`src/rtl/mac_pkg.sv`:
```
// Shared types and constants for the mac_dint4 lane: sequencer state encoding
// and the DINT4 operand/accumulator widths.
package mac_pkg;

  localparam int DATA_WIDTH = 4;
  localparam int ACC_WIDTH  = 17;

  localparam logic [3:0] DINT4_ZERO = 4'b0000;

  typedef enum logic [2:0] {
    IDLE,
    CLEAR,
    RUN,
    DRAIN,
    DONE
  } seq_state_t;

endpackage

```
`src/rtl/mac_dint4_seq_if.sv`:
```
// Operand stream and result port of the mac_dint4 sequencer. The master is the
// tile side (drives operands, consumes results); the slave is the sequencer.
interface mac_dint4_seq_if #(
  parameter int DATA_WIDTH = 4,
  parameter int ACC_WIDTH  = 17
);

  logic                        in_valid;
  logic                        in_ready;
  logic [DATA_WIDTH-1:0]       in_weight;
  logic [DATA_WIDTH-1:0]       in_act;

  logic                        res_valid;
  logic                        res_ready;
  logic signed [ACC_WIDTH-1:0] res_data;

  modport master (
    output in_valid, in_weight, in_act, res_ready,
    input  in_ready, res_valid, res_data
  );

  modport slave (
    input  in_valid, in_weight, in_act, res_ready,
    output in_ready, res_valid, res_data
  );

endinterface

```
`src/rtl/mac_dint4_seq.sv`:
```
// Dot-product sequencer for one mac_dint4 lane: clears the MAC, streams K
// operand pairs into it, waits out the MAC pipeline and returns the sum.
module mac_dint4_seq
  import mac_pkg::*;
#(
  parameter int DATA_WIDTH = 4,
  parameter int ACC_WIDTH  = 17,
  parameter int LEN_WIDTH  = 10,
  parameter int MAC_LAT    = 2
) (
  input  logic                        clk,
  input  logic                        reset_n,
  input  logic                        start,
  input  logic [LEN_WIDTH-1:0]        len,
  input  logic                        abort,
  output logic                        busy,
  mac_dint4_seq_if.slave              io,
  output logic                        mac_clear,
  output logic                        mac_en,
  output logic [DATA_WIDTH-1:0]       mac_weight,
  output logic [DATA_WIDTH-1:0]       mac_act,
  input  logic signed [ACC_WIDTH-1:0] mac_out
);

  localparam int DRAIN_W = (MAC_LAT > 1) ? $clog2(MAC_LAT) : 1;
  localparam logic [DRAIN_W-1:0] DRAIN_LAST = DRAIN_W'(MAC_LAT - 1);
  localparam logic [DATA_WIDTH-1:0] OP_ZERO = DATA_WIDTH'(DINT4_ZERO);

  seq_state_t                  state_q, state_d;
  logic [LEN_WIDTH-1:0]        cnt_q, cnt_d;
  logic [DRAIN_W-1:0]          drain_q, drain_d;
  logic                        aborting_q, aborting_d;
  logic signed [ACC_WIDTH-1:0] res_data_q, res_data_d;
  logic                        in_ready;
  logic                        handshake;

  // NOTE: every signal written here gets a default first so no path leaves it
  // unassigned; that is what keeps the block free of inferred latches.
  always_comb begin
    state_d    = state_q;
    cnt_d      = cnt_q;
    drain_d    = drain_q;
    aborting_d = aborting_q;
    res_data_d = res_data_q;
    in_ready   = 1'b0;
    handshake  = 1'b0;
    mac_clear  = 1'b0;
    mac_en     = 1'b0;
    mac_weight = OP_ZERO;
    mac_act    = OP_ZERO;

    unique case (state_q)
      IDLE: begin
        if (start) begin
          cnt_d      = len;
          aborting_d = 1'b0;
          state_d    = CLEAR;
        end
      end
      CLEAR: begin
        mac_clear = 1'b1;
        drain_d   = '0;
        if (aborting_q)      state_d = IDLE;
        else if (cnt_q == '0) state_d = DRAIN;
        else                 state_d = RUN;
      end
      RUN: begin
        in_ready  = !abort;
        mac_en    = 1'b1;
        handshake = io.in_valid && in_ready;
        // Bubbles feed code 0 so the MAC adds nothing for an idle cycle.
        if (handshake) begin
          mac_weight = io.in_weight;
          mac_act    = io.in_act;
          cnt_d      = cnt_q - LEN_WIDTH'(1);
          if (cnt_q == LEN_WIDTH'(1)) begin
            drain_d = '0;
            state_d = DRAIN;
          end
        end
      end
      DRAIN: begin
        mac_en = 1'b1;
        if (drain_q == DRAIN_LAST) begin
          res_data_d = mac_out;
          state_d    = DONE;
        end else begin
          drain_d = drain_q + DRAIN_W'(1);
        end
      end
      DONE: begin
        if (io.res_ready) state_d = IDLE;
      end
      default: state_d = IDLE;
    endcase

    // Abort wins over everything: one clear pulse, then back to IDLE.
    if (abort && (state_q != IDLE)) begin
      state_d    = CLEAR;
      aborting_d = 1'b1;
      res_data_d = res_data_q;
    end
  end

  // NOTE: state registers use non-blocking assignments so every flop samples
  // the pre-edge values regardless of process evaluation order.
  always_ff @(posedge clk or negedge reset_n) begin
    if (!reset_n) begin
      state_q    <= IDLE;
      cnt_q      <= '0;
      drain_q    <= '0;
      aborting_q <= 1'b0;
      res_data_q <= '0;
    end else begin
      state_q    <= state_d;
      cnt_q      <= cnt_d;
      drain_q    <= drain_d;
      aborting_q <= aborting_d;
      res_data_q <= res_data_d;
    end
  end

  assign busy         = (state_q != IDLE);
  assign io.in_ready  = in_ready;
  assign io.res_valid = (state_q == DONE);
  assign io.res_data  = res_data_q;

endmodule

```
`src/flat_wrapper.sv`:
```
// flat-port wrapper written by rule: the top's interface ports become plain ports
module mac_dint4_seq_flat import mac_pkg::*;
#(
  parameter int DATA_WIDTH = 4,
  parameter int ACC_WIDTH  = 17,
  parameter int LEN_WIDTH  = 10,
  parameter int MAC_LAT    = 2
)
  (clk, reset_n, start, len, abort, busy, mac_clear, mac_en, mac_weight, mac_act, mac_out, io_in_valid, io_in_weight, io_in_act, io_res_ready, io_in_ready, io_res_valid, io_res_data);
  mac_dint4_seq_if #(.DATA_WIDTH(DATA_WIDTH), .ACC_WIDTH(ACC_WIDTH)) io_i ();
  input  logic clk;
  input  logic reset_n;
  input  logic start;
  input  logic [LEN_WIDTH-1:0] len;
  input  logic abort;
  output logic busy;
  output logic mac_clear;
  output logic mac_en;
  output logic [DATA_WIDTH-1:0] mac_weight;
  output logic [DATA_WIDTH-1:0] mac_act;
  input  logic signed [ACC_WIDTH-1:0] mac_out;
  input wire logic [$bits(io_i.in_valid)-1:0] io_in_valid;
  input wire logic [$bits(io_i.in_weight)-1:0] io_in_weight;
  input wire logic [$bits(io_i.in_act)-1:0] io_in_act;
  input wire logic [$bits(io_i.res_ready)-1:0] io_res_ready;
  output wire logic [$bits(io_i.in_ready)-1:0] io_in_ready;
  output wire logic [$bits(io_i.res_valid)-1:0] io_res_valid;
  output wire logic [$bits(io_i.res_data)-1:0] io_res_data;
  assign io_i.in_valid = io_in_valid;
  assign io_i.in_weight = io_in_weight;
  assign io_i.in_act = io_in_act;
  assign io_i.res_ready = io_res_ready;
  assign io_in_ready = io_i.in_ready;
  assign io_res_valid = io_i.res_valid;
  assign io_res_data = io_i.res_data;
  mac_dint4_seq #(.DATA_WIDTH(DATA_WIDTH), .ACC_WIDTH(ACC_WIDTH), .LEN_WIDTH(LEN_WIDTH), .MAC_LAT(MAC_LAT)) u_core (.clk(clk), .reset_n(reset_n), .start(start), .len(len), .abort(abort), .busy(busy), .io(io_i), .mac_clear(mac_clear), .mac_en(mac_en), .mac_weight(mac_weight), .mac_act(mac_act), .mac_out(mac_out));
endmodule
```
`config.mk`:
```
export PLATFORM = ihp-sg13g2
export DESIGN_NAME = mac_dint4_seq_flat
export DESIGN_NICKNAME = d
export VERILOG_FILES = /design/src/rtl/mac_pkg.sv /design/src/rtl/mac_dint4_seq_if.sv /design/src/rtl/mac_dint4_seq.sv /design/src/flat_wrapper.sv
export SDC_FILE = /design/constraint.sdc
export NUM_CORES = 1
export LEC_CHECK = 0
export ABC_CLOCK_PERIOD_IN_PS = 1200
export BUFFER_PORTS_ARGS = -buffer_cell sg13g2_buf_4
export CAP_MARGIN = 20
export CORE_MARGIN = 20
export CORE_UTILIZATION = 50
export CTS_CLUSTER_DIAMETER = 200
export DETAILED_ROUTE_END_ITERATION = 10
export PLACE_DENSITY = 0.82
export RECOVER_POWER = 50
export SLEW_MARGIN = 5
export SYNTH_ARGS = -nofsm -noshare
export SYNTH_HDL_FRONTEND = slang
export SYNTH_SLANG_ARGS = --single-unit
export TNS_END_PERCENT = 1
```
`constraint.sdc`:
```
create_clock -name clk -period 1.2 [get_ports clk]
set_input_delay 0.24 -clock clk [delete_from_list [all_inputs] [get_ports clk]]
set_output_delay 0.24 -clock clk [all_outputs]
set_load 0.05 [all_outputs]
```
==> impl_metrics.toml, run 1 <==
[finish]
multi_input_area_um2 = 1310
antenna_cells = 0
drive_gt1_frac = 0.387
nets = 304
ff_latch_area_um2 = 1570
fillCellCount = 221
final_cell_count_no_fill = 261
area_delta_synth_final_pct = 43.3

[setup_path]
critical_path.max_fanout = 8
cp.arrival_ps = 1000
cp_top_family = "simple AND/OR/NAND/NOR gates"
worst-setup-path-type = "reg -> out"
critical_path.cell_chain = "nand2b_2, inv_4, nand2b_2, nor2_2, and2_2, buf_8"
r2r-end = "u_core.cnt_q[9]"
r2r-start = "u_core.cnt_q[1]"
worstRegToRegCells = 5
crit_end = "mac_act[1]"
cp_common_cell = "nand2b_2"
max_stage_delay_ps = 180
startpoint_type = "flip-flop"
r2r_slack_ps = 40
cp.required_ps = 960
slowest_stage = "dfrbpq_1"
crit_cells = 6
path_buf_inv = 2
crit_path_start = "u_core.state_q[2]"
cp-end-kind = "output port"

[logic_synthesis]
synth_cells = 166
ys_types = 28
yosysMostFrequentCell = "dfrbpq_1"
yosysSeqAreaShare = 0.520
synth_top_area_cell = "dfrbpq_1"
syn_nets = 207
synth-main-ff-cell = "dfrbpq_1"
ys_ff_latch = 32
synth_common_cells = "dfrbpq_1 (32), o21ai_1 (18), mux2_1 (17)"
synth.top_cell.area_share = 0.520
yosysWarnings = 1
netlist_area_um2 = 3010
synth.area.top_cells = "dfrbpq_1 (52%), mux2_1 (10%), o21ai_1 (5.4%), a21oi_1 (4.5%), buf_8 (3.1%)"
synth_area_per_cell_um2 = 18.2

[timing]
hold_viol = 0
fin_crit_ps = 1240
slew_viol_final = 0
fin_ws_ps = -43.0
slew-limit-headroom = 0.911
skew_ps = 4.40
min_period_over_period = 1.04
worstMarginPinSlew_ps = 223
max_freq_ghz = 0.804
rsz0062_at_grt = "yes"
setup_viol = 9
drv_fanout = 0

[route]
drtIter0Drc = 111
routed_wl_um = 7300
wl_metal3_um = 3060
drt_pass1_iterations = 4
wl_per_cell_um = 28.0
drc = 0
metal2_length_um = 3970
vias_per_cell = 6.07
wl_metal4_um = 252
num_vias = 1583
dr.max_layer_used = "Metal5"
ant_nets = 0

[clock_tree]
numCtsBuffers = 9
clockBufferDepth = 2
cts_tree = "done"
cts.sinks = 32
clkTransAtPathRegs_ps = 40
clock_latency_ps = 220
root_buffer = "buf_4"
htreeDepth = 3

[place]
port_buffers = 70
hpwlAfterDp_um = 6070
pre_cts_ws_ps = 41.7
gp_congestion = 0.546
dp_cells = 247

[grt]
grt.total_usage = 0.0735
grt_max_degree = 9
overflow = 0
grt_pass1_wl_um = 11100
grt_pass1_vias = 1576
antenna_found_initial = 0

[floorplanning]
start_util = 0.543
die_y_um = 118
die_x_um = 118
core.rowCount = 19
n_tap_cell = 0
dieArea_um2 = 13800
coreArea_um2 = 5550
io-pin-count = 71

[min_path]
hold_class = "in -> reg"
hold_path_depth = 2

[power_and_ir_drop]
p_leak_nw = 118
peakVddDrop_uv = 13100
powerDensity_nw_per_um2 = 1050

[status]
status = "finished, violations left"
violations = "setup timing"

[job]
cap_violations = 0
[cell families (layout without fill, tap and decap cells)]
| family | after synthesis | in the layout | synth area share |
|---|---|---|---|
| simple gates | 60 | 60 | 0.188 |
| buf+inv | 15 | 110 | 0.0548 |
| flops | 32 | 32 | 0.520 |
| compound gates | 42 | 42 | 0.135 |
| mux | 17 | 17 | 0.102 |
[cell usage in the layout, fill, tap and decap left out, types with 2 or more instances in the layout]
cell type  Yosys  layout
buf_8          4       8
a22oi_1        5       5
buf_1          1      21
nor4_1         2       2
dfrbpq_2       0       3
nor2_2         1       2
a21o_1         3       3
dfrbpq_1      32      29
nor3_1         5       4
mux2_1        17      17
inv_1          7       7
o21ai_1       18      18
nand2_1        4       4
a21oi_1       15      15
buf_4          0      71
nor2_1        12      11
nand2b_2       2       2
nand2b_1      10      10
nand3_1        5       5
and2_2         0       8
nor2b_1        3       3
buf_2          2       2
and2_1        10       2
[registers in the layout, indices dropped and copies added (netlist names)]
name	flops
u_core.aborting_q	1
u_core.state_q	3
u_core.io.res_data	17
u_core.drain_q	1
u_core.cnt_q	10
[worst reg2reg max path: stages, from the launching register on]
cell and delay [ps]:
dfrbpq_1 230, nor4_2 200, nand3_1 240, or4_1 220, o21ai_1 50, a22oi_1 90
[metal layers]
metal,vias to the layer above,track usage
Metal1,804,-
Metal2,730,0.192
Metal3,47,0.110
Metal4,2,0.00274
Metal5,-,0
[how the worst min path moves through the flow]
stage	startpoint	endpoint
2_1_floorplan	u_core.cnt_q[6]	u_core.cnt_q[6]
3_3_place_gp	u_core.cnt_q[6]	u_core.cnt_q[6]
3_5_place_dp	u_core.cnt_q[6]	u_core.cnt_q[6]
4_1_cts	start	u_core.aborting_q
5_1_grt	abort	u_core.state_q[1]
6_report	start	u_core.aborting_q
[what timing repair did]
action,4_1_cts,5_1_grt
pin swaps,9,5
gates resized for setup,11,4
endpoints found under the setup margin,10,12
setup buffers,1,4
hold buffers,0,0
[metrics by stage]
step           utilization  hold WS (ps)  total power, mW  setup TNS (ps)  instance area (µm²)
6_report             0.778           182             4.55            -283                 4320
5_1_grt              0.778           172             4.76           -1080                 4320
4_1_cts              0.773           173             4.55            -250                 4290
3_5_place_dp         0.733           287             4.00               0                 4070
3_3_place_gp         0.733           283             3.94               0                 4070
2_1_floorplan            -           263             3.36            -585                 3030
[area by class of cell]
cell class              instances  share of cell area
inverters                       8              0.0113
multi-input cells             119               0.303
flip-flops and latches         32               0.364
repair buffers                 93               0.291
clock buffers                   9              0.0302
[report_power, final]
group	internal [mW]	switching (mW)	total (mW)
registers	2.08	0.248	2.32
clock network	0.274	0.240	0.514
logic	0.728	0.990	1.72
No activity file was read; power rests on OpenSTA's default activity.
==> run 2: changes to the inputs <==
Settings changed: ABC_CLOCK_PERIOD_IN_PS 1200 to 1540, CORE_UTILIZATION 50 to 40, PLACE_DENSITY 0.82 to 0.67.
Clock period 1.2 ns to 1.54 ns, I/O delays scaled along.
==> run 2 against run 1 <==
The run now ends clean; total power decreased by 26%; core utilization shrank 22 points; first-iteration DRC count decreased by 30%; clock power down 24%; sequential share of layout area rose by 2.4 points; clock skew fell by 2.2 ps; critical path depth unchanged; hold slack improved by 65 ps; via count decreased by 6.9%; die area is 16% higher; global-route usage fell by 1.5 points; routed wire length down 11%; largest cell class unchanged.
==> impl_metrics.toml, run 2 (synthesized netlist as in run 1, its figures left out) <==
[place]
gp_congestion = 0.513
hpwlAfterDp_um = 5390
port_buffers = 70

[clock_tree]
cts_hold_buf = 0
cts.sinks = 32
post_cts.resized_instances = 0
clkTransAtPathRegs_ps = 40
clock_latency_ps = 220
clockBufferDepth = 2
cts_tree = "done"
htreeDepth = 3
cts_setup_buffers = 0
root_buffer = "buf_4"
numCtsBuffers = 9

[min_path]
hold_end = "u_core.aborting_q"
hold_path_depth = 2
hold_class = "in -> reg"
min-delay-start = "start"

[setup_path]
worstRegToRegCells = 6
worst-setup-path-type = "reg -> out"
path_buf_inv = 2
cp_common_cell = "nand2b_2"
critical_path.cell_chain = "nand2b_2, inv_2, nand2b_2, nor2_2, and2_1, buf_4"
cp-end-kind = "output port"
cp.arrival_ps = 1090
r2r-start = "u_core.state_q[0]"
slowest_stage = "dfrbpq_1"
cp.required_ps = 1230
cp_top_family = "simple AND/OR/NAND/NOR gates"
critical_path.max_fanout = 8
startpoint_type = "flip-flop"
max_stage_delay_ps = 180
r2r_slack_ps = 320
r2r-end = "u_core.cnt_q[8]"

[route]
drt_pass1_iterations = 4
drc = 0
wl_metal4_um = 99
wl_per_cell_um = 25.9
num_vias = 1473
routed_wl_um = 6530
ant_nets = 0
wl_metal3_um = 3210
vias_per_cell = 5.85
metal2_length_um = 3220
drtIter0Drc = 78

[finish]
largest_register_ffs = 17
area_delta_synth_final_pct = 33.9
antenna_cells = 0
final_cell_mix = "buf_4 (64), dfrbpq_1 (32), buf_1 (28), o21ai_1 (18), mux2_1 (17)"
final_common_cell = "buf_4"
nets = 295
fillCellCount = 397
final_util = 0.562
drive_gt1_frac = 0.282

[floorplanning]
core.rowCount = 22
n_tap_cell = 0
die_x_um = 127
coreArea_um2 = 7190
start_util = 0.419
dieArea_um2 = 16100
die_y_um = 127
io-pin-count = 71

[power_and_ir_drop]
peakVddDrop_uv = 10400
powerDensity_nw_per_um2 = 831
p_leak_nw = 223

[timing]
slew-limit-headroom = 0.901
fin_hold_ws_ps = 247
fin_crit_ps = 1400
fin_tns_setup_ps = 0
drv_fanout = 0
setup_viol = 0
max_freq_ghz = 0.715
skew_ps = 2.16
rsz0062_at_grt = "no"
slew_viol_final = 0
worstMarginPinSlew_ps = 249
min_period_over_period = 0.908
hold_viol = 0

[grt]
overflow = 0
antenna_found_initial = 0
grt_pass1_wl_um = 10100
grt.total_usage = 0.0584
grt_max_degree = 9
grt_pass1_vias = 1556

[job]
cap_violations = 0

[status]
status = "finished, final reports clean"
-- run 2: changes by cell type in the layout (fill, tap and decap cells not counted), moves of 3 or more --
cell / previous run / this run
and2_1: 2 / 10
and2_2: 8 / 0
buf_1: 21 / 28
buf_4: 71 / 64
buf_8: 8 / 0
dfrbpq_1: 29 / 32
dfrbpq_2: 3 / 0
-- run 2: per-layer routing --
layer   GRT usage  share of wire  vias to the layer above
Metal1          -              -                      781
Metal2      0.139           0.49                      670
Metal3     0.0991           0.49                       22
Metal4          0          0.015                        0
Metal5          0              0                        -
-- run 2: cell type report --
cell class | instances | area, µm² | area share
timing repair buffer | 84 | 1010 | 0.250
sequential | 32 | 1570 | 0.388
multi-input combinational | 119 | 1280 | 0.317
inverter | 8 | 45.4 | 0.0112
clock buffer | 9 | 131 | 0.0324
-- run 2: worst max-delay path by stage --
stage | startpoint | endpoint | cells after the start
CTS | u_core.state_q[2] | mac_act[2] | 6
global route | u_core.state_q[2] | mac_weight[2] | 6
global placement | abort | u_core.io.res_data[1] | 5
finish | u_core.state_q[2] | mac_act[3] | 6
floorplan | u_core.state_q[2] | mac_act[0] | 6
detailed placement | abort | u_core.io.res_data[2] | 5
-- run 2: worst register-to-register path: stages, from the launching register on --
cell	delay (ps)
dfrbpq_1	220
buf_1	150
nor2_1	230
buf_1	230
a21oi_1	120
nand2b_1	100
o21ai_1	40
-- run 2: stage by stage --
stage          worst slack (ps)  power, mW  cells  area [µm²]
2_1_floorplan               169       2.62    166        3010
3_3_place_gp                311       3.08    243        4010
4_1_cts                     126       3.49    252        4140
6_report                    142       3.35    252        4040
3_5_place_dp                313       3.08    243        4010
5_1_grt                    48.6       3.52    252        4040
-- run 2: power by group --
part,switching (mW),total [mW],internal (mW)
Clock,0.179,0.392,0.213
Sequential,0.164,1.77,1.61
Combinational,0.746,1.19,0.440
==> run 3: changes to the inputs <==
--- a/config.mk
+++ b/config.mk
@@ -15,5 +15,5 @@
 export PLACE_DENSITY = 0.67
 export RECOVER_POWER = 50
-export SLEW_MARGIN = 5
+export SLEW_MARGIN = 20
 export SYNTH_ARGS = -nofsm -noshare
 export SYNTH_HDL_FRONTEND = slang
==> constraint.sdc (replaced) <==
create_clock -name clk -period 1.54 [get_ports clk]
set_input_delay 0.077 -clock clk [delete_from_list [all_inputs] [get_ports clk]]
set_output_delay 0.077 -clock clk [all_outputs]
set_load 0.05 [all_outputs]
==> run 3 against run 2 <==
Sequential power is essentially flat; via count decreased by 1.4%; count of clock-buffer cells in the layout unchanged; routed wire length up 1.0%; non-clock buffer count grew 3; largest cell class unchanged; largest power group unchanged; core utilization grew 0.18 points; register-to-register slack gained 30 ps; critical path depth is 1 lower; global-route usage is 0.096 points higher.
==> impl_metrics.toml, run 3 (synthesized netlist as in run 1, its figures left out) <==
[timing]
rsz0062_at_grt = "no"
min_period_over_period = 0.772
fin_tns_setup_ps = 0
drv_fanout = 0
max_freq_ghz = 0.841
slew_viol_final = 0
fin_crit_ps = 1190
slew-limit-headroom = 0.903
hold_viol = 0
worstMarginPinSlew_ps = 242
skew_ps = 6.43
setup_viol = 0
fin_ws_ps = 350

[place]
port_buffers = 70
pre_cts_ws_ps = 344
hpwlAfterDp_um = 5510
gp_congestion = 0.508

[power_and_ir_drop]
powerDensity_nw_per_um2 = 831
p_comb_frac = 0.352
peakVddDrop_uv = 4760
power_mw = 3.36
switching_share = 0.327
power_switching_mw = 1.10
cell_internal_pwr_mw = 2.26
p_leak_nw = 223
p_clk_frac = 0.121
seqPwrFrac = 0.527

[grt]
grt.total_usage = 0.0594
overflow = 0
antenna_found_initial = 0
grt_pass1_wl_um = 10200
grt_max_degree = 9
grt_pass1_vias = 1519

[route]
wl_metal4_um = 23
num_vias = 1452
dr.max_layer_used = "Metal4"
routed_wl_um = 6590
wl_metal3_um = 3110
vias_per_cell = 5.69
drtIter0Drc = 72
metal2_length_um = 3450
ant_nets = 0
drt_pass1_iterations = 4
wl_per_cell_um = 25.9
drc = 0

[clock_tree]
cts_setup_buffers = 0
clkTransAtPathRegs_ps = 40
cts.sinks = 32
numCtsBuffers = 9
htreeDepth = 3
root_buffer = "buf_4"
clockBufferDepth = 2
cts_hold_buf = 0
cts_tree = "done"
post_cts.resized_instances = 0
clock_latency_ps = 220

[floorplanning]
die_x_um = 127
start_util = 0.419
coreArea_um2 = 7190
core.rowCount = 22
dieArea_um2 = 16100
die_y_um = 127
io-pin-count = 71
n_tap_cell = 0

[min_path]
hold_class = "in -> reg"
min-delay-start = "start"

[finish]
nets = 298
area_delta_synth_final_pct = 34.3
final_cell_mix = "buf_4 (63), buf_1 (33), dfrbpq_1 (32), o21ai_1 (18), mux2_1 (17)"
antenna_cells = 0
final_util = 0.563
final_common_cell = "buf_4"
largest_register_ffs = 17
drive_gt1_frac = 0.271

[status]
status = "finished, final reports clean"

[setup_path]
cp.required_ps = 1640
critical_path.cell_chain = "nand2b_2, inv_2, and4_1, buf_1, mux2_1"
r2r-start = "u_core.state_q[1]"
slowest_stage = "and4_1"
startpoint_type = "flip-flop"
crit_path_start = "u_core.state_q[1]"
cp.arrival_ps = 1290
worst-setup-path-type = "reg -> reg"
critical_path.max_fanout = 8
max_stage_delay_ps = 260
cp-end-kind = "flip-flop"

[job]
cap_violations = 0
==> run 3: critical path: cells and delay by family, from the launching register on <==
family        cells  cell delay, ps
flops             1             220
buf+inv           2             300
mux               1             210
simple gates      2             340
==> run 3: worst paths after layout <==
| kind | slack, ps | to | cells past startpoint |
|---|---|---|---|
| max | 350 | u_core.io.res_data[15] | 5 |
| min | 8 | u_core.aborting_q | 2 |
| max reg2reg | 350 | u_core.io.res_data[15] | 5 |
| min reg2reg | 290 | u_core.cnt_q[6] | 2 |
| max in group asynchronous | 1070 | u_core.aborting_q | 2 |
| min in group asynchronous | 160 | u_core.io.res_data[12] | 1 |
==> run 3: final cells by class <==
cell class / instances / area, µm²
inverters: 8 / 45.4
fillers: 406 / 3140
multi-input cells: 119 / 1280
clock buffers: 9 / 131
flip-flops and latches: 32 / 1570
repair buffers: 87 / 1020
==> run 3: per-stage QoR <==
stage               area [µm²]  hold WS, ps  instances
finish                    4050         8.46        255
global route              4050         2.14        255
floorplan                 3010          136        166
global placement          4030          236        246
CTS                       4160         3.67        255
detailed placement        4030          236        246
==> run 3: power by group through the flow <==
stage	Sequential (mW)	Clock (mW)	Combinational [mW]
after floorplan	2.04	0	0.578
after global placement	1.80	0	1.28
after detailed placement	1.80	0	1.29
after CTS	1.79	0.413	1.29
after global routing	1.81	0.448	1.28
final	1.77	0.406	1.18
==> run 3: routing by layer <==
layer | global-route usage | vias to the layer above
Metal1 | - | 787
Metal2 | 0.146 | 659
Metal3 | 0.0975 | 6
Metal4 | 0 | 0
Metal5 | 0 | -
